--- config.mk ---
export PLATFORM = asap7
export DESIGN_NAME = hazard_ctrl_flat
export DESIGN_NICKNAME = d
export VERILOG_FILES = /design/src/rtl/hazard_pkg.sv /design/src/rtl/hazard_ctrl_if.sv /design/src/rtl/hazard_decode.sv /design/src/rtl/hazard_ctrl.sv /design/src/flat_wrapper.sv
export SDC_FILE = /design/constraint.sdc
export NUM_CORES = 1
export LEC_CHECK = 0
export BUFFER_PORTS_ARGS = -buffer_cell BUFx2_ASAP7_75t_R
export CORE_ASPECT_RATIO = 0.8
export CORE_UTILIZATION = 52
export CORNER = WC
export DETAILED_ROUTE_END_ITERATION = 12
export GPL_ROUTABILITY_DRIVEN = 0
export GPL_TIMING_DRIVEN = 0
export HOLD_SLACK_MARGIN = 12.0
export PLACE_DENSITY = 0.91
export SLEW_MARGIN = 20
export SYNTH_ARGS = -nofsm -noshare
export SYNTH_HDL_FRONTEND = slang
export SYNTH_SLANG_ARGS = --single-unit
--- constraint.sdc ---
# times in ps, capacitances in fF
create_clock -name clk -period 890 [get_ports clk]
set_clock_uncertainty 15 [all_clocks]
set_input_delay 178 -clock clk [delete_from_list [all_inputs] [get_ports clk]]
set_output_delay 178 -clock clk [all_outputs]
set_load 0.5 [all_outputs]
--- src/rtl/hazard_pkg.sv ---
// hazard_pkg: shared definitions for the pipeline hazard controller.
// Holds opcode constants, instruction field positions, the controller state enum,
// operand-forward select encodings and the per-instruction dest/source helpers.
package hazard_pkg;

  localparam logic [3:0] OpAdd  = 4'b0000;
  localparam logic [3:0] OpAdi  = 4'b0001;
  localparam logic [3:0] OpNand = 4'b0010;
  localparam logic [3:0] OpLhi  = 4'b0011;
  localparam logic [3:0] OpLw   = 4'b0100;
  localparam logic [3:0] OpSw   = 4'b0101;
  localparam logic [3:0] OpJal  = 4'b1000;
  localparam logic [3:0] OpJlr  = 4'b1001;
  localparam logic [3:0] OpBeq  = 4'b1100;

  localparam int unsigned OpMsb = 15;
  localparam int unsigned OpLsb = 12;
  localparam int unsigned RaMsb = 11;
  localparam int unsigned RaLsb = 9;
  localparam int unsigned RbMsb = 8;
  localparam int unsigned RbLsb = 6;
  localparam int unsigned RcMsb = 5;
  localparam int unsigned RcLsb = 3;

  typedef enum logic [1:0] {StRun, StLdUse, StFlush, StMemWait} state_e;

  localparam logic [1:0] FwdRf  = 2'd0;
  localparam logic [1:0] FwdEx  = 2'd1;
  localparam logic [1:0] FwdMem = 2'd2;

  typedef struct packed {
    logic       vld;
    logic [2:0] idx;
  } dest_t;

  // All-zero word is a NOP, not an ADD r0,r0,r0: no source, no destination.
  function automatic dest_t dest_of(input logic [15:0] ins);
    dest_t d;
    d.vld = 1'b0;
    d.idx = 3'd0;
    if (ins != 16'd0) begin
      case (ins[OpMsb:OpLsb])
        OpAdd, OpNand: begin
          d.vld = 1'b1;
          d.idx = ins[RcMsb:RcLsb];
        end
        OpAdi: begin
          d.vld = 1'b1;
          d.idx = ins[RbMsb:RbLsb];
        end
        OpLhi, OpLw, OpJal, OpJlr: begin
          d.vld = 1'b1;
          d.idx = ins[RaMsb:RaLsb];
        end
        default: ;
      endcase
    end
    return d;
  endfunction

  function automatic logic uses_ra(input logic [15:0] ins);
    logic r;
    r = 1'b0;
    if (ins != 16'd0) begin
      case (ins[OpMsb:OpLsb])
        OpAdd, OpNand, OpBeq, OpAdi, OpSw: r = 1'b1;
        default:                           r = 1'b0;
      endcase
    end
    return r;
  endfunction

  function automatic logic uses_rb(input logic [15:0] ins);
    logic r;
    r = 1'b0;
    if (ins != 16'd0) begin
      case (ins[OpMsb:OpLsb])
        OpAdd, OpNand, OpBeq, OpLw, OpSw, OpJlr: r = 1'b1;
        default:                                 r = 1'b0;
      endcase
    end
    return r;
  endfunction

endpackage

--- src/rtl/hazard_ctrl_if.sv ---
// hazard_ctrl_if: pipeline <-> hazard controller signal bundle.
// master: pipeline side (drives stage instructions and status, reads controls).
// slave : hazard controller (reads stage instructions and status, drives controls).
//   id_ins/ex_ins/mem_ins : instructions in decode/execute/memory pipe registers
//   br_taken, mem_busy    : branch resolved taken, data memory not done
//   stall_if, stall_id, dhazard, flush_id : pipe register controls
//   fwd_a, fwd_b          : operand forward selects
//   stall_cnt             : saturating bubble/stall cycle counter
interface hazard_ctrl_if #(
  parameter int unsigned CNT_W = 16
) ();

  logic [15:0]      id_ins;
  logic [15:0]      ex_ins;
  logic [15:0]      mem_ins;
  logic             br_taken;
  logic             mem_busy;
  logic             stall_if;
  logic             stall_id;
  logic             dhazard;
  logic             flush_id;
  logic [1:0]       fwd_a;
  logic [1:0]       fwd_b;
  logic [CNT_W-1:0] stall_cnt;

  modport master (
    output id_ins, ex_ins, mem_ins, br_taken, mem_busy,
    input  stall_if, stall_id, dhazard, flush_id, fwd_a, fwd_b, stall_cnt
  );

  modport slave (
    input  id_ins, ex_ins, mem_ins, br_taken, mem_busy,
    output stall_if, stall_id, dhazard, flush_id, fwd_a, fwd_b, stall_cnt
  );

endinterface

--- src/rtl/hazard_decode.sv ---
// hazard_decode: combinational register-usage extraction for one pipe stage.
// Ports:
//   i_ins      : stage instruction
//   o_dst_vld  : instruction writes a register
//   o_dst      : destination register index
//   o_ra_use   : instruction reads the ra field
//   o_ra       : ra field
//   o_rb_use   : instruction reads the rb field
//   o_rb       : rb field
module hazard_decode
  import hazard_pkg::*;
(
  input  logic [15:0] i_ins,
  output logic        o_dst_vld,
  output logic [2:0]  o_dst,
  output logic        o_ra_use,
  output logic [2:0]  o_ra,
  output logic        o_rb_use,
  output logic [2:0]  o_rb
);

  dest_t w_dest;

  assign w_dest    = dest_of(i_ins);
  assign o_dst_vld = w_dest.vld;
  assign o_dst     = w_dest.idx;
  assign o_ra_use  = uses_ra(i_ins);
  assign o_ra      = i_ins[RaMsb:RaLsb];
  assign o_rb_use  = uses_rb(i_ins);
  assign o_rb      = i_ins[RbMsb:RbLsb];

endmodule

--- src/rtl/hazard_ctrl.sv ---
// hazard_ctrl: pipeline hazard controller for the 16-bit RISC core.
// Detects RAW, load-use, taken-branch and memory-wait hazards and drives the
// stall/bubble/flush controls combinationally (Mealy); keeps a saturating
// count of bubble cycles.
// Ports:
//   clk   : core clock, rising edge
//   reset : asynchronous active-low reset
//   bus   : hazard_ctrl_if.slave (stage instructions, status, controls, counter)
// Parameters:
//   CNT_W     : stall counter width
//   FLUSH_CYC : bubbles per taken branch, 1..3
// Build option:
//   HAZARD_FORWARD_EN : enables operand forwarding; only load-use then stalls.
//                       Without it every RAW on ex/mem stalls and fwd_a/fwd_b are 0.
module hazard_ctrl
  import hazard_pkg::*;
#(
  parameter int unsigned CNT_W     = 16,
  parameter int unsigned FLUSH_CYC = 2
) (
  input logic          clk,
  input logic          reset,
  hazard_ctrl_if.slave bus
);

  localparam logic [1:0] FlushLoad = 2'(FLUSH_CYC - 1);

  logic       w_id_dst_vld, w_id_ra_use, w_id_rb_use;
  logic [2:0] w_id_dst, w_id_ra, w_id_rb;
  logic       w_ex_dst_vld, w_ex_ra_use, w_ex_rb_use;
  logic [2:0] w_ex_dst, w_ex_ra, w_ex_rb;
  logic       w_mem_dst_vld, w_mem_ra_use, w_mem_rb_use;
  logic [2:0] w_mem_dst, w_mem_ra, w_mem_rb;
  logic       w_unused;

  hazard_decode u_dec_id (
    .i_ins     (bus.id_ins),
    .o_dst_vld (w_id_dst_vld),
    .o_dst     (w_id_dst),
    .o_ra_use  (w_id_ra_use),
    .o_ra      (w_id_ra),
    .o_rb_use  (w_id_rb_use),
    .o_rb      (w_id_rb)
  );

  hazard_decode u_dec_ex (
    .i_ins     (bus.ex_ins),
    .o_dst_vld (w_ex_dst_vld),
    .o_dst     (w_ex_dst),
    .o_ra_use  (w_ex_ra_use),
    .o_ra      (w_ex_ra),
    .o_rb_use  (w_ex_rb_use),
    .o_rb      (w_ex_rb)
  );

  hazard_decode u_dec_mem (
    .i_ins     (bus.mem_ins),
    .o_dst_vld (w_mem_dst_vld),
    .o_dst     (w_mem_dst),
    .o_ra_use  (w_mem_ra_use),
    .o_ra      (w_mem_ra),
    .o_rb_use  (w_mem_rb_use),
    .o_rb      (w_mem_rb)
  );

  // Only id sources and ex/mem destinations matter for hazards.
  assign w_unused = ^{w_id_dst_vld, w_id_dst, w_ex_ra_use, w_ex_ra, w_ex_rb_use, w_ex_rb,
                      w_mem_ra_use, w_mem_ra, w_mem_rb_use, w_mem_rb};

  logic w_raw_ex_a, w_raw_ex_b, w_raw_mem_a, w_raw_mem_b;
  logic w_data_haz;
  logic [1:0] w_fwd_a, w_fwd_b;

  assign w_raw_ex_a  = w_id_ra_use & w_ex_dst_vld  & (w_ex_dst  == w_id_ra);
  assign w_raw_ex_b  = w_id_rb_use & w_ex_dst_vld  & (w_ex_dst  == w_id_rb);
  assign w_raw_mem_a = w_id_ra_use & w_mem_dst_vld & (w_mem_dst == w_id_ra);
  assign w_raw_mem_b = w_id_rb_use & w_mem_dst_vld & (w_mem_dst == w_id_rb);

  state_e     r_state, w_state_nxt;
  logic [1:0] r_flush_cnt, w_flush_nxt;

`ifdef HAZARD_FORWARD_EN
  // The bubble already paid in LdUse lets the load reach forwarding range.
  assign w_data_haz = (r_state != StLdUse) && (bus.ex_ins[OpMsb:OpLsb] == OpLw) &&
                      (w_raw_ex_a || w_raw_ex_b);
  assign w_fwd_a = w_raw_ex_a ? FwdEx : (w_raw_mem_a ? FwdMem : FwdRf);
  assign w_fwd_b = w_raw_ex_b ? FwdEx : (w_raw_mem_b ? FwdMem : FwdRf);
`else
  assign w_data_haz = w_raw_ex_a | w_raw_ex_b | w_raw_mem_a | w_raw_mem_b;
  assign w_fwd_a = FwdRf;
  assign w_fwd_b = FwdRf;
`endif

  logic w_stall_if, w_stall_id, w_dhazard, w_flush_id;

  always_comb begin
    w_state_nxt = r_state;
    w_flush_nxt = r_flush_cnt;
    w_stall_if  = 1'b0;
    w_stall_id  = 1'b0;
    w_dhazard   = 1'b0;
    w_flush_id  = 1'b0;
    if (bus.br_taken) begin
      w_flush_id  = 1'b1;
      w_dhazard   = 1'b1;
      w_flush_nxt = FlushLoad;
      w_state_nxt = (FlushLoad != 2'd0) ? StFlush : StRun;
    end else if (r_state == StFlush) begin
      w_flush_id = 1'b1;
      w_dhazard  = 1'b1;
      if (bus.mem_busy) begin
        // Freeze the remaining bubbles until memory completes.
        w_stall_if = 1'b1;
        w_stall_id = 1'b1;
      end else begin
        w_flush_nxt = r_flush_cnt - 2'd1;
        w_state_nxt = (r_flush_cnt <= 2'd1) ? StRun : StFlush;
      end
    end else if (bus.mem_busy) begin
      w_stall_if  = 1'b1;
      w_stall_id  = 1'b1;
      w_dhazard   = 1'b1;
      w_state_nxt = StMemWait;
    end else if (w_data_haz) begin
      w_stall_if  = 1'b1;
      w_stall_id  = 1'b1;
      w_dhazard   = 1'b1;
      w_state_nxt = StLdUse;
    end else begin
      w_state_nxt = StRun;
    end
  end

  always_ff @(posedge clk or negedge reset) begin
    if (!reset) begin
      r_state     <= StRun;
      r_flush_cnt <= 2'd0;
    end else begin
      r_state     <= w_state_nxt;
      r_flush_cnt <= w_flush_nxt;
    end
  end

  logic [CNT_W-1:0] r_stall_cnt;

  always_ff @(posedge clk or negedge reset) begin
    if (!reset) begin
      r_stall_cnt <= '0;
    end else if (w_dhazard && (r_stall_cnt != {CNT_W{1'b1}})) begin
      r_stall_cnt <= r_stall_cnt + CNT_W'(1);
    end
  end

  // Gate with reset so outputs drop the instant reset asserts, whatever the inputs.
  assign bus.stall_if  = w_stall_if & reset;
  assign bus.stall_id  = w_stall_id & reset;
  assign bus.dhazard   = w_dhazard & reset;
  assign bus.flush_id  = w_flush_id & reset;
  assign bus.fwd_a     = reset ? w_fwd_a : FwdRf;
  assign bus.fwd_b     = reset ? w_fwd_b : FwdRf;
  assign bus.stall_cnt = r_stall_cnt;

endmodule
--- src/flat_wrapper.sv ---
// flat-port wrapper written by rule: the top's interface ports become plain ports
module hazard_ctrl_flat import hazard_pkg::*;
#(
  parameter int unsigned CNT_W     = 16,
  parameter int unsigned FLUSH_CYC = 2
)
  (clk, reset, bus_id_ins, bus_ex_ins, bus_mem_ins, bus_br_taken, bus_mem_busy, bus_stall_if, bus_stall_id, bus_dhazard, bus_flush_id, bus_fwd_a, bus_fwd_b, bus_stall_cnt);
  hazard_ctrl_if #(.CNT_W(CNT_W)) bus_i ();
  input logic clk;
  input logic reset;
  input wire logic [$bits(bus_i.id_ins)-1:0] bus_id_ins;
  input wire logic [$bits(bus_i.ex_ins)-1:0] bus_ex_ins;
  input wire logic [$bits(bus_i.mem_ins)-1:0] bus_mem_ins;
  input wire logic [$bits(bus_i.br_taken)-1:0] bus_br_taken;
  input wire logic [$bits(bus_i.mem_busy)-1:0] bus_mem_busy;
  output wire logic [$bits(bus_i.stall_if)-1:0] bus_stall_if;
  output wire logic [$bits(bus_i.stall_id)-1:0] bus_stall_id;
  output wire logic [$bits(bus_i.dhazard)-1:0] bus_dhazard;
  output wire logic [$bits(bus_i.flush_id)-1:0] bus_flush_id;
  output wire logic [$bits(bus_i.fwd_a)-1:0] bus_fwd_a;
  output wire logic [$bits(bus_i.fwd_b)-1:0] bus_fwd_b;
  output wire logic [$bits(bus_i.stall_cnt)-1:0] bus_stall_cnt;
  assign bus_i.id_ins = bus_id_ins;
  assign bus_i.ex_ins = bus_ex_ins;
  assign bus_i.mem_ins = bus_mem_ins;
  assign bus_i.br_taken = bus_br_taken;
  assign bus_i.mem_busy = bus_mem_busy;
  assign bus_stall_if = bus_i.stall_if;
  assign bus_stall_id = bus_i.stall_id;
  assign bus_dhazard = bus_i.dhazard;
  assign bus_flush_id = bus_i.flush_id;
  assign bus_fwd_a = bus_i.fwd_a;
  assign bus_fwd_b = bus_i.fwd_b;
  assign bus_stall_cnt = bus_i.stall_cnt;
  hazard_ctrl #(.CNT_W(CNT_W), .FLUSH_CYC(FLUSH_CYC)) u_core (.clk(clk), .reset(reset), .bus(bus_i));
endmodule
After elaboration in Yosys (flattened, before gate mapping)
Cells that the tools add are included.
{ "word_totals": {"register_bits": 20, "input_bits": 52, "out_inout_bits": 24} }
{ "classes": {"addsub": 2, "n_lt_le_gt_ge": 1, "eq_ne": 26, "n_mux": 26, "bitwise": 14, "reduce_logical": 15} }
{ "op_table": {"columns": ["cell", "n"], "rows": [
  ["16-bit nonzero test", 3],
  ["4-bit == test (second input constant)", 6],
  ["4-bit one-hot mux with 3 select lines", 2],
  ["4-bit by 2-bit == test with 1-bit output (second input constant)", 5],
  ["16-bit by 1-bit adder with 16-bit output (second input constant)", 1],
  ["4-bit by 3-bit == test with 1-bit output (second input constant)", 4],
  ["2-bit 2-to-1 mux", 8],
  ["16-bit != test (second input constant)", 1],
  ["1-bit 2-to-1 mux", 14],
  ["3-bit == test", 4],
  ["4-bit by 1-bit == test with 1-bit output (second input constant)", 3],
  ["4-bit logical NOT", 3],
  ["1-bit bitwise AND", 11],
  ["4-bit 2-to-1 mux", 2],
  ["4-bit OR reduction", 2],
  ["6-bit OR reduction", 1],
  ["5-bit OR reduction", 1],
  ["2-bit OR reduction", 2],
  ["3-bit != test (second input constant)", 1],
  ["1-bit OR", 3],
  ["2-bit == test (second input constant)", 1],
  ["2-bit by 1-bit less-or-equal comparator with 1-bit output (second input constant)", 1],
  ["2-bit != test (second input constant)", 1],
  ["2-bit AND reduction", 1],
  ["3 further kinds", 3]
]} }

Depth between registers and ports, before layout
Gate-level depths: netlist (run 1).
{ "depth": {"ltp_word": 14, "depth_mapped": 10, "depth_no_buf": 8} }

Modules after synthesis
Synthesis (run 1) repeated with hierarchy kept, for this count alone.
{ "hier_totals": {"cells_unflattened": 245, "hier_area_um2": 29.656} }
{ "modules_own_cells": {"columns": ["mod", "n_inst", "cells_each", "area_each_um2", "seq_area_each_um2"], "rows": [
  ["hazard_ctrl", 1, 128, 18.196, 7.582],
  ["hazard_decode", 3, 39, 3.820, 0.000]
]} }

Least setup slack after synthesis (run 1)
Ideal clock, no wire load.
{ "synth_path": {"path_kind": "input -> output", "start": "input bus_id_ins[6]", "end": "output bus_dhazard", "arrival_time_ps": 636.4, "slack_ps": 60.6, "path_stages": 8, "cell_sequence": "OR4x1 OR4x1 OR4x1 OA211x2 OA21x2 AOI221x1 NAND2x2 AND2x2"} }
{ "synth_between": {"elab_chain_len": 12, "elab_cells_between_ends": 21, "cone_classes": "2 x eq/ne; 6 x mux; 12 x bitwise; 1 x reduce/logical"} }
{ "synth_rtl": {"columns": ["element", "line", "text"], "rows": [
  ["start: declaration", "flat_wrapper.sv:11", "input wire logic [$bits(bus_i.id_ins)-1:0] bus_id_ins;"],
  ["16-bit nonzero test", "hazard_pkg.sv:64, hazard_pkg.sv:76", null],
  ["1-bit 2-to-1 mux, on equally long branches", "hazard_pkg.sv:64, hazard_pkg.sv:76", null],
  ["1-bit bitwise AND, on equally long branches (2 in a row)", "hazard_ctrl.sv:74, hazard_ctrl.sv:75", null],
  ["1-bit OR (2 in a row)", "hazard_ctrl.sv:89", "assign w_data_haz = w_raw_ex_a | w_raw_ex_b | w_raw_mem_a | w_raw_mem_b;"],
  ["1-bit OR *", "hazard_ctrl.sv:89", null],
  ["1-bit 2-to-1 mux *", "hazard_ctrl.sv:124", "end else if (w_data_haz) begin"],
  ["1-bit 2-to-1 mux *", "hazard_ctrl.sv:119", "end else if (bus.mem_busy) begin"],
  ["1-bit 2-to-1 mux *", "hazard_ctrl.sv:108", "end else if (r_state == StFlush) begin"],
  ["1-bit 2-to-1 mux *", "hazard_ctrl.sv:103", "if (bus.br_taken) begin"],
  ["1-bit bitwise AND *", "hazard_ctrl.sv:157", "assign bus.dhazard = w_dhazard & reset;"],
  ["end: declaration", "flat_wrapper.sv:18", "output wire logic [$bits(bus_i.dhazard)-1:0] bus_dhazard;"]
]} }
Mark *: on every way between the ends. The rest lies on a longest branch, timed or not.

Worst setup path after layout (run 1)
{ "layout_path": {"start": "input bus_id_ins[6]", "end": "output bus_stall_if"} }
{ "layout_between": {"elab_chain_len": 12, "elab_cells_between_ends": 21, "cone_classes": "2 x eq/ne; 6 x mux; 12 x bitwise; 1 x reduce/logical"} }
{ "layout_rtl": {"columns": ["element", "line", "text"], "rows": [
  ["16-bit nonzero test", "hazard_pkg.sv:64, hazard_pkg.sv:76", null],
  ["1-bit 2-to-1 mux, on equally long branches", "hazard_pkg.sv:64, hazard_pkg.sv:76", null],
  ["1-bit bitwise AND, on equally long branches (2 in a row)", "hazard_ctrl.sv:74, hazard_ctrl.sv:75", null],
  ["1-bit OR (2 in a row)", "hazard_ctrl.sv:89", null],
  ["1-bit OR *", "hazard_ctrl.sv:89", null],
  ["1-bit 2-to-1 mux *", "hazard_ctrl.sv:124", null],
  ["1-bit 2-to-1 mux *", "hazard_ctrl.sv:119", null],
  ["1-bit 2-to-1 mux *", "hazard_ctrl.sv:108", null],
  ["1-bit 2-to-1 mux *", "hazard_ctrl.sv:103", null],
  ["1-bit bitwise AND *", "hazard_ctrl.sv:155", "assign bus.stall_if = w_stall_if & reset;"],
  ["end: declaration", "flat_wrapper.sv:16", "output wire logic [$bits(bus_i.stall_if)-1:0] bus_stall_if;"]
]} }
Marked as above.

==> results of run 1 <==
==> through the flow <==
step / total power [W] / setup WS (ps) / std cells / hold slack, ps / setup TNS (ps)
3_3_place_gp: 0.00007991 / -42.52 / 384 / 72.89 / -59.11
3_5_place_dp: 0.00008082 / -45.46 / 384 / 74.63 / -62.34
4_1_cts: 0.00009055 / 24.64 / 391 / 72.95 / 0
2_1_floorplan: 0.00006516 / 60.60 / 265 / 69.05 / 0
6_report: 0.00009031 / 21.24 / 391 / 73.38 / 0
5_1_grt: 0.00009370 / 11.41 / 391 / 76.87 / 0
==> report_power, final <==
group	switching, W	internal [W]	total (W)	leakage (nW)
combinational	0.0000194	0.0000239	0.0000437	333
clock	0.00000673	0.00000312	0.00000986	3.89
sequential	0.00000775	0.0000290	0.0000368	49.9
total	0.0000339	0.0000560	0.0000903	386
==> sequential cells by signal (all words and copies together), names as in the netlist <==
signal / count
u_core.r_state: 2
u_core.bus.stall_cnt: 16
u_core.r_flush_cnt: 2
==> cell families after synthesis <==
kind of cell              Yosys count  share of synthesized area
buffers and inverters              44                    0.07673
xor gates and xnor gates            7                    0.03986
DFF                                20                     0.2591
and+or+nand+nor                   101                     0.3293
other                               2                   0.002990
AOI/OAI and AO/OA                  69                     0.2920
==> worst min path at each step <==
stage,start,endpoint,cells past startpoint
global placement,u_core.bus.stall_cnt[14],u_core.bus.stall_cnt[14],1
detailed placement,u_core.bus.stall_cnt[13],u_core.bus.stall_cnt[13],1
floorplan,u_core.bus.stall_cnt[13],u_core.bus.stall_cnt[13],1
CTS,u_core.bus.stall_cnt[13],u_core.bus.stall_cnt[13],1
global route,u_core.bus.stall_cnt[13],u_core.bus.stall_cnt[13],1
finish,u_core.bus.stall_cnt[13],u_core.bus.stall_cnt[13],1
==> layout make-up <==
cell class / count / share of cell area
multi-input combinational: 177 / 0.5186
sequential: 20 / 0.2032
timing repair buffer: 74 / 0.1446
inverter: 35 / 0.04103
tap: 48 / 0.03751
tie: 24 / 0.02814
buffer: 9 / 0.01915
clock buffer: 3 / 0.005862
clock inverter: 1 / 0.001954
==> cell usage in the layout, fill, tap and decap left out, types with 2 or more instances in the layout <==
cell type / count
OAI21x1: 13
XNOR2x1: 3
OA21x2: 14
AND2x2: 12
OA211x2: 10
INVx1: 35
AOI21x1: 2
AOI221x1: 7
BUFx2: 84
NOR2x1: 11
AOI22x1: 7
NAND2x1: 9
AND3x1: 12
AO21x1: 13
XNOR2x2: 4
OR4x1: 13
OR3x1: 20
AO211x2: 2
AND4x1: 7
TIELOx1: 4
DFFASRHQNx1: 20
TIEHIx1: 20
OR2x2: 6
OR5x1: 5
NOR3x1: 3
==> worst register-to-register path, stage by stage, from the launching register on <==
cell and delay, ps:
DFFASRHQNx1 126, OR5x1 104, OR4x1 66, BUFx3 41
OR4x1 74, OR2x2 50, NOR2x1 28, BUFx5 53
AO211x2 46, AND3x2 41
==> metal layers <==
metal	track usage	share of wire	up-vias
M1	-	-	1050
M2	0.1948	0.37	1375
M3	0.1675	0.46	197
M4	0.02394	0.11	45
M5	0.03377	0.056	0
M6	0	0	0
M7	0	0	-
==> repair_timing <==
| item | 4_1_cts | 5_1_grt |
|---|---|---|
| gates resized for setup | 0 | 0 |
| endpoints found under the hold margin | 0 | 0 |
| endpoints found under the setup margin | 2 | 0 |
| setup buffers | 3 | 0 |
==> results.md, run 1 <==
- Vias in the first global route: 2621
- Fin util: 0.6924
- Worst vdd ir: 0.0008041 V
- Core ar.: 53.89 um^2
- Clock buffer depth: 2
- Reg2reg start: u_core.bus.stall_cnt[0]
- Main synth FF type: DFFASRHQNx1
- # clock sinks: 20
- Avg Cell Area, Syn: 0.1204 um^2
- Finish-stage setup viols: 0
- Routed wl M4: 70 um
- Worst Reg-to-Reg Cells: 9
- Pre-antenna DRT Iters: 3
- Final Hold Fails: 0
- Required @ worst endpoint: 697 ps
- Max H-tree Level: 1
- DP Area: 36.80 um^2
- Worst path top cell family by delay: simple AND/OR/NAND/NOR gates
- Die height: 8.709 um
- Share of cells above drive strength 1: 0.3994
- Reg2reg end: u_core.bus.stall_cnt[9]
- Area contributors post-synth: DFFASRHQNx1 26%, OR3x1 6.0%, INVx1 5.2%
- Cell Pwr Density: 2420 nW/um^2
- TritonCTS Buffers: 3
- Fin. max-slew vios: 0
- HPWL Detailed: 546.7 um
- CP Cell Sequence: BUFx2 > OR4x1 > OR4x1 > OR4x1 > OA211x2 > AND4x1 > AOI22x1 > NAND2x1 > OA21x2 > BUFx2 > BUFx2
- R2R setup slack: 220 ps
- Max Fclk: 1.151 GHz
- Seq/Total Area, Yosys: 0.2591
- Critical-path top delay cell: OR4x1
- Port bufs: 71
- Min Clock Period, post-route: 868.8 ps
- Yosys top cell by area: DFFASRHQNx1
- First-pass GRT wire length: 1.066 mm
- Startpoint Class: primary input
- Top post-synthesis cells by count: 35 x INVx1, 20 x DFFASRHQNx1, 20 x OR3x1
- Yosys warning total: 1
- Worst slew margin: 0.5442
- LEAKAGE: 386.3 nW
- Setup crit end: bus_stall_if
- Multi-input gate area: 19.35 um^2
- Crit path buf inv count: 3
- Hold Crit Class: flop to flop
- Status: finished, final reports clean
- RSZ-0062 raised after global routing: false
- Crit-path max FO: 7
- Routed via count: 2667
- Total GRT Usage: 0.08645
- Synth unique cells: 31
- Clk Latency, worst-skew pair: 71 ps
- Initial Util: 0.5430
- DRC viols: 0
- DRT iter0 DRCs: 89
- WP depth: 11
- Pin count of the biggest net entering global routing: 24
- Die ar.: 90.45 um^2
- Max Cap Viol: 0
- Fraction of registers with async set/reset: 1.000
- FF/Latch Area: 7.582 um^2
- Top-level port count: 76
- Largest incremental delay on the critical path: 65 ps
- CP endpoint kind: output pin
- Syn-to-layout area delta: 27.50%
- CP startpoint: bus_id_ins[6]
- Vias per cell: 6.821
- DIE WIDTH: 10.39 um
- M2 WL: 237 um
- Total gr overflow: 0
- Post-Synthesis Cells: 243
- Antenna viol nets, final: 0
- Wire length per cell: 1.639 um
- CTS Hold Bufs: 0
- FF+latch count, synth: 20
- M3 WL: 297 um
- Ant diodes: 0
- WS Path Type: primary input to output pin
- Rows: 24
- CTS tree: done
- Fillers: 308
- Clk root buf: BUFx2
- Worst-path clk slew: 58 ps
- CP arrival: 676 ps
- Synth top area share: 0.2591
- Most common cell in the synthesized netlist: INVx1
- NumNets Final: 396
- Final period utilization: 0.9761
- Detailed Route WL: 641 um
- Slew of the pin with the lowest slew margin: 145.9 ps
- Netlist Area Pre-Place: 29.26 um^2
- Post-Layout Inst Area: 37.31 um^2
Note: power is estimated with default switching activity, not from simulation.
==> run 2: changes to the inputs <==
--- a/config.mk
+++ b/config.mk
@@ -7,13 +7,12 @@
 export LEC_CHECK = 0
 export BUFFER_PORTS_ARGS = -buffer_cell BUFx2_ASAP7_75t_R
 export CORE_ASPECT_RATIO = 0.8
-export CORE_UTILIZATION = 52
+export CORE_UTILIZATION = 30
 export CORNER = WC
 export DETAILED_ROUTE_END_ITERATION = 12
 export GPL_ROUTABILITY_DRIVEN = 0
-export GPL_TIMING_DRIVEN = 0
 export HOLD_SLACK_MARGIN = 12.0
-export PLACE_DENSITY = 0.91
+export PLACE_DENSITY = 0.62
 export SLEW_MARGIN = 20
 export SYNTH_ARGS = -nofsm -noshare
 export SYNTH_HDL_FRONTEND = slang
==> run 2 against run 1 <==
Compared with the run above:
- clock power increased by 9%
- die area increased by 56%
- utilization is 30 points lower
- highest routed layer unchanged
- cell area shrank 0.43%
- combinational power down 4.6%
- count of clock-buffer cells in the layout unchanged
- register-to-register slack got worse by 41 ps
- sequential power up 4%
- maximum frequency is 7.1% higher
==> results.md, run 2 (same netlist as run 1, synthesis figures left out) <==
- Routed via count: 2590
- Core ar.: 94.71 um^2
- DRT iter0 DRCs: 44
- Multi-input gate area: 19.35 um^2
- Worst path top cell family by delay: simple AND/OR/NAND/NOR gates
- Rows: 32
- Crit path buf inv count: 2
- WS Path Type: primary input to output pin
- Largest incremental delay on the critical path: 65 ps
- TritonCTS Buffers: 3
- Initial Util: 0.3090
- CP arrival: 618 ps
- Post-CTS Resized: 0
- Hold EP: u_core.bus.stall_cnt[13]
- Cell Pwr Density: 2443 nW/um^2
- Vias in the first global route: 2490
- Reg2reg end: u_core.bus.stall_cnt[9]
- CTS Hold Bufs: 0
- Max Fclk: 1.233 GHz
- Port bufs: 71
- Fillers: 487
- Worst vdd ir: 0.001865 V
- Hold path cells: 1
- Slew of the pin with the lowest slew margin: 179.7 ps
- Vias per cell: 6.508
- Worst slew margin: 0.4383
- Share of cells above drive strength 1: 0.3832
- Pin count of the biggest net entering global routing: 24
- Hold_sp: u_core.bus.stall_cnt[13]
- Antenna viol nets, final: 0
- R2R setup slack: 179 ps
- Critical-path top delay cell: OR4x1
- Finish-stage setup viols: 0
- Pre-antenna DRT Iters: 3
- Clk root buf: BUFx4
- Required @ worst endpoint: 697 ps
- Total gr overflow: 0
- Top-level port count: 76
- Total GRT Usage: 0.05753
- Number of flip-flops under the largest register name: 16
- Startpoint Class: primary input
- Crit-path max FO: 5
- Worst-path clk slew: 33 ps
- Worst path most repeated cell: OR4x1
- Syn-to-layout area delta: 26.96%
- Pwr Total: 0.00009077 W
- DRC viols: 0
- Wire length per cell: 1.701 um
- Commonest cells after routing, fill and taps aside: 75 x BUFx2, 35 x INVx1, 20 x OR3x1, 20 x DFFASRHQNx1, 20 x TIEHIx1
- Clock buffer depth: 2
- Max Cap Viol: 0
- LEAKAGE: 368.9 nW
- Clk Latency, worst-skew pair: 74 ps
- CTS tree: done
- Ant diodes: 0
- CP Cell Sequence: BUFx2 > OR4x1 > OR4x1 > OR4x1 > OA211x2 > OA21x2 > AOI221x1 > NAND2x2 > AND2x2 > BUFx2
- Worst Reg-to-Reg Cells: 7
- NumNets Final: 388
- Fin. max-slew vios: 0
- Min Clock Period, post-route: 811.3 ps
- Most common cell after layout, fill and taps aside: BUFx2
- Detailed Route WL: 677 um
- Reg2reg start: u_core.bus.stall_cnt[0]
- CP endpoint kind: output pin
- HPWL Detailed: 569.6 um
- TNS Setup: 0 ps
- Final period utilization: 0.9116
- Status: finished, final reports clean
- Post-CTS setup buffers: 0
- Final Hold Fails: 0
- Die ar.: 141.3 um^2
- RSZ-0062 raised after global routing: false
- DIE WIDTH: 13.04 um
- FF/Latch Area: 7.582 um^2
- # clock sinks: 20
- First-pass GRT wire length: 1.102 mm
- Max H-tree Level: 1
- Die height: 10.83 um
- Hold Crit Class: flop to flop
[run 2: changes by cell type in the layout (fill, tap and decap cells not counted), sizes merged]
cell	change
BUF	-8
INV	-1
[run 2: worst max path at each step]
stage                     cells past startpoint          end  slack (ps)           start
after detailed placement                     10  bus_dhazard          78  bus_id_ins[10]
after global routing                         10  bus_dhazard          64  bus_id_ins[10]
final                                        10  bus_dhazard          79  bus_id_ins[10]
after CTS                                    10  bus_dhazard          77  bus_id_ins[10]
after floorplan                               8  bus_dhazard          61   bus_id_ins[6]
after global placement                       10  bus_dhazard          81  bus_id_ins[10]
[run 2: power by group]
part	switching, W	leakage [nW]	internal [W]	total [W]
sequential	0.00000919	49.9	0.0000291	0.0000383
combinational	0.0000181	314	0.0000232	0.0000417
clock	0.00000594	4.95	0.00000478	0.0000107
[run 2: layout make-up]
type,count,share of cell area
clock buffer,3,0.008242
inverter,35,0.04121
timing repair buffer,75,0.1472
multi-input combinational,177,0.5208
tap,64,0.05024
tie,24,0.02826
sequential,20,0.2041
[run 2: per-layer routing]
metal | track usage | wire length [um] | up-vias
M5 | 0.02234 | 34 | 0
M6 | 0 | 0 | 0
M4 | 0.02744 | 84 | 35
M1 | - | - | 1033
M3 | 0.09472 | 279 | 166
M7 | 0 | 0 | -
M2 | 0.1417 | 279 | 1356
[run 2: per-stage QoR]
step / worst slack (ps) / std cells / hold slack [ps] / instance area (um^2) / util
2_1_floorplan: 60.60 / 265 / 69.05 / 30.22 / -
3_3_place_gp: 80.86 / 395 / 73.21 / 36.84 / 0.3890
3_5_place_dp: 78.49 / 395 / 75.57 / 36.84 / 0.3890
4_1_cts: 76.99 / 398 / 75.40 / 37.15 / 0.3922
5_1_grt: 63.96 / 398 / 81.23 / 37.15 / 0.3922
6_report: 78.68 / 398 / 73.76 / 37.15 / 0.3922
==> run 3: changes to the inputs <==
--- a/config.mk
+++ b/config.mk
@@ -6,9 +6,9 @@
 export NUM_CORES = 1
 export LEC_CHECK = 0
 export BUFFER_PORTS_ARGS = -buffer_cell BUFx2_ASAP7_75t_R
-export CORE_ASPECT_RATIO = 0.8
 export CORE_UTILIZATION = 30
 export CORNER = WC
+export CTS_CLUSTER_DIAMETER = 40
 export DETAILED_ROUTE_END_ITERATION = 12
 export GPL_ROUTABILITY_DRIVEN = 0
 export HOLD_SLACK_MARGIN = 12.0
==> run 3 against run 2 <==
Compared with the run above:
- critical path depth did not move
- utilization about the same
- worst setup slack improved by 1.3 ps
- via count is 2.8% lower
- cell area is 0.86% higher
- clock power is 14% higher
- sequential power about the same
- final cell count is 2.3% higher
- count of clock-buffer cells in the layout is 1 higher
- non-clock buffer count stayed put
- register-to-register slack worse by 4 ps
- critical path type unchanged
- largest power group unchanged
- highest routed layer unchanged
==> results.md, run 3 (same netlist as run 1, synthesis figures left out) <==
- Status: finished, final reports clean
- Clock buffer depth: 2
- Initial Util: 0.3063
- Min Clock Period, post-route: 810.0 ps
- Worst vdd ir: 0.0009209 V
- Syn-to-layout area delta: 28.05%
- CP endpoint kind: output pin
- Crit-path max FO: 5
- Rows: 36
- Die ar.: 141.0 um^2
- Final period utilization: 0.9101
- Sequential share of power: 0.416
- Reg2reg end: u_core.bus.stall_cnt[9]
- NumNets Final: 388
- Worst slew margin: 0.4466
- Antenna viol nets, final: 0
- WS Path Type: primary input to output pin
- Slew of the pin with the lowest slew margin: 177.1 ps
- Hold_sp: u_core.bus.stall_cnt[14]
- Pwr Total: 0.00009137 W
- Pin count of the biggest net entering global routing: 24
- Core ar.: 95.53 um^2
- Worst Reg-to-Reg Cells: 7
- Vias per cell: 6.187
- Worst path most repeated cell: OR4x1
- Hold EP: u_core.bus.stall_cnt[14]
- Post-CTS setup buffers: 0
- Ant diodes: 0
- P_sw: 0.00003312 W
- Required @ worst endpoint: 697 ps
- # clock sinks: 20
- Final Hold Fails: 0
- First-pass GRT wire length: 1.090 mm
- LEAKAGE: 370.1 nW
- Routed via count: 2518
- RSZ-0062 raised after global routing: false
- DIE WIDTH: 11.88 um
- Fin. max-slew vios: 0
- Startpoint Class: primary input
- CP arrival: 617 ps
- Clk root buf: BUFx2
- CTS Hold Bufs: 0
- Detailed Route WL: 664 um
- Total gr overflow: 0
- Clk Latency, worst-skew pair: 70 ps
- Wire length per cell: 1.631 um
- Port bufs: 71
- Top-level port count: 76
- Cell Pwr Density: 2438 nW/um^2
- Clock share of power: 0.133
- Number of flip-flops under the largest register name: 16
- Reg2reg start: u_core.bus.stall_cnt[0]
- Hold Crit Class: flop to flop
- Finish-stage setup viols: 0
- DRT iter0 DRCs: 81
- Max H-tree Level: 1
- CTS tree: done
- R2R setup slack: 175 ps
- Fillers: 527
- Max Fclk: 1.235 GHz
- Total GRT Usage: 0.05874
- Combinational power share: 0.451
- Pre-antenna DRT Iters: 3
- Largest incremental delay on the critical path: 64 ps
- Share of cells above drive strength 1: 0.3851
- Commonest cells after routing, fill and taps aside: 78 x BUFx2, 35 x INVx1, 20 x OR3x1, 20 x DFFASRHQNx1, 20 x TIEHIx1
- Hold path cells: 1
- Worst-path clk slew: 56 ps
- Int Power: 0.00005788 W
- DRC viols: 0
- TritonCTS Buffers: 3
- Post-CTS Resized: 0
- HPWL Detailed: 560.1 um
- Most common cell after layout, fill and taps aside: BUFx2
- TNS Setup: 0 ps
- Vias in the first global route: 2480
- Max Cap Viol: 0
- Die height: 11.88 um
- Net Sw Frac: 0.3625
- CP Cell Sequence: BUFx2 > OR4x1 > OR4x1 > OR4x1 > OA211x2 > OA21x2 > AOI221x1 > NAND2x2 > AND2x2 > BUFx2
- Critical-path top delay cell: OR4x1
==> run 3: changes by cell type in the layout (fill, tap and decap cells not counted), sizes merged <==
cell,delta
BUF,+1
==> run 3: worst max-delay path by stage <==
stage	slack, ps	start	end	depth (start not counted)
after global routing	61	bus_id_ins[10]	bus_dhazard	10
after CTS	77	bus_id_ins[10]	bus_dhazard	10
after floorplan	61	bus_id_ins[6]	bus_dhazard	8
after global placement	84	bus_id_ins[6]	bus_dhazard	10
after detailed placement	78	bus_id_ins[10]	bus_dhazard	10
final	80	bus_id_ins[10]	bus_dhazard	10
==> run 3: final cells by class <==
type                            count  area (um^2)  share of cell area
Inverter                           35        1.531             0.04086
Multi-Input combinational cell    177        19.35              0.5163
Timing Repair Buffer               75        5.468              0.1459
Tie cell                           24        1.050             0.02802
Sequential cell                    20        7.582              0.2023
Clock buffer                        4       0.3937             0.01051
Tap cell                           72        2.100             0.05603
==> run 3: layer usage <==
layer,wire [um],track usage
M6,0,0
M2,253,0.1288
M7,0,0
M3,299,0.1109
M5,36,0.02139
M4,75,0.02762
==> run 3: through the flow <==
step | worst slack, ps | area [um^2] | hold slack (ps) | std cells | util
6_report | 79.97 | 37.47 | 71.76 | 407 | 0.3922
5_1_grt | 61.10 | 37.47 | 79.51 | 407 | 0.3922
4_1_cts | 76.94 | 37.47 | 72.74 | 407 | 0.3922
3_5_place_dp | 77.94 | 37.08 | 73.62 | 403 | 0.3881
3_3_place_gp | 83.56 | 37.08 | 72.43 | 403 | 0.3881
2_1_floorplan | 60.60 | 30.22 | 69.05 | 265 | -
==> run 3: critical path, delay by kind of cell <==
family / cells / cell delay [ps]
and+or+nand+nor: 5 / 242
AOI/OAI and AO/OA: 3 / 131
buffers and inverters: 2 / 64
==> run 3: power by group through the flow <==
stage / Combinational, W / Sequential [W] / Clock (W)
3_3_place_gp: 0.0000413 / 0.0000385 / 0
3_5_place_dp: 0.0000417 / 0.0000386 / 0
5_1_grt: 0.0000440 / 0.0000389 / 0.0000129
4_1_cts: 0.0000418 / 0.0000380 / 0.0000123
6_report: 0.0000412 / 0.0000380 / 0.0000122
2_1_floorplan: 0.0000291 / 0.0000360 / 0
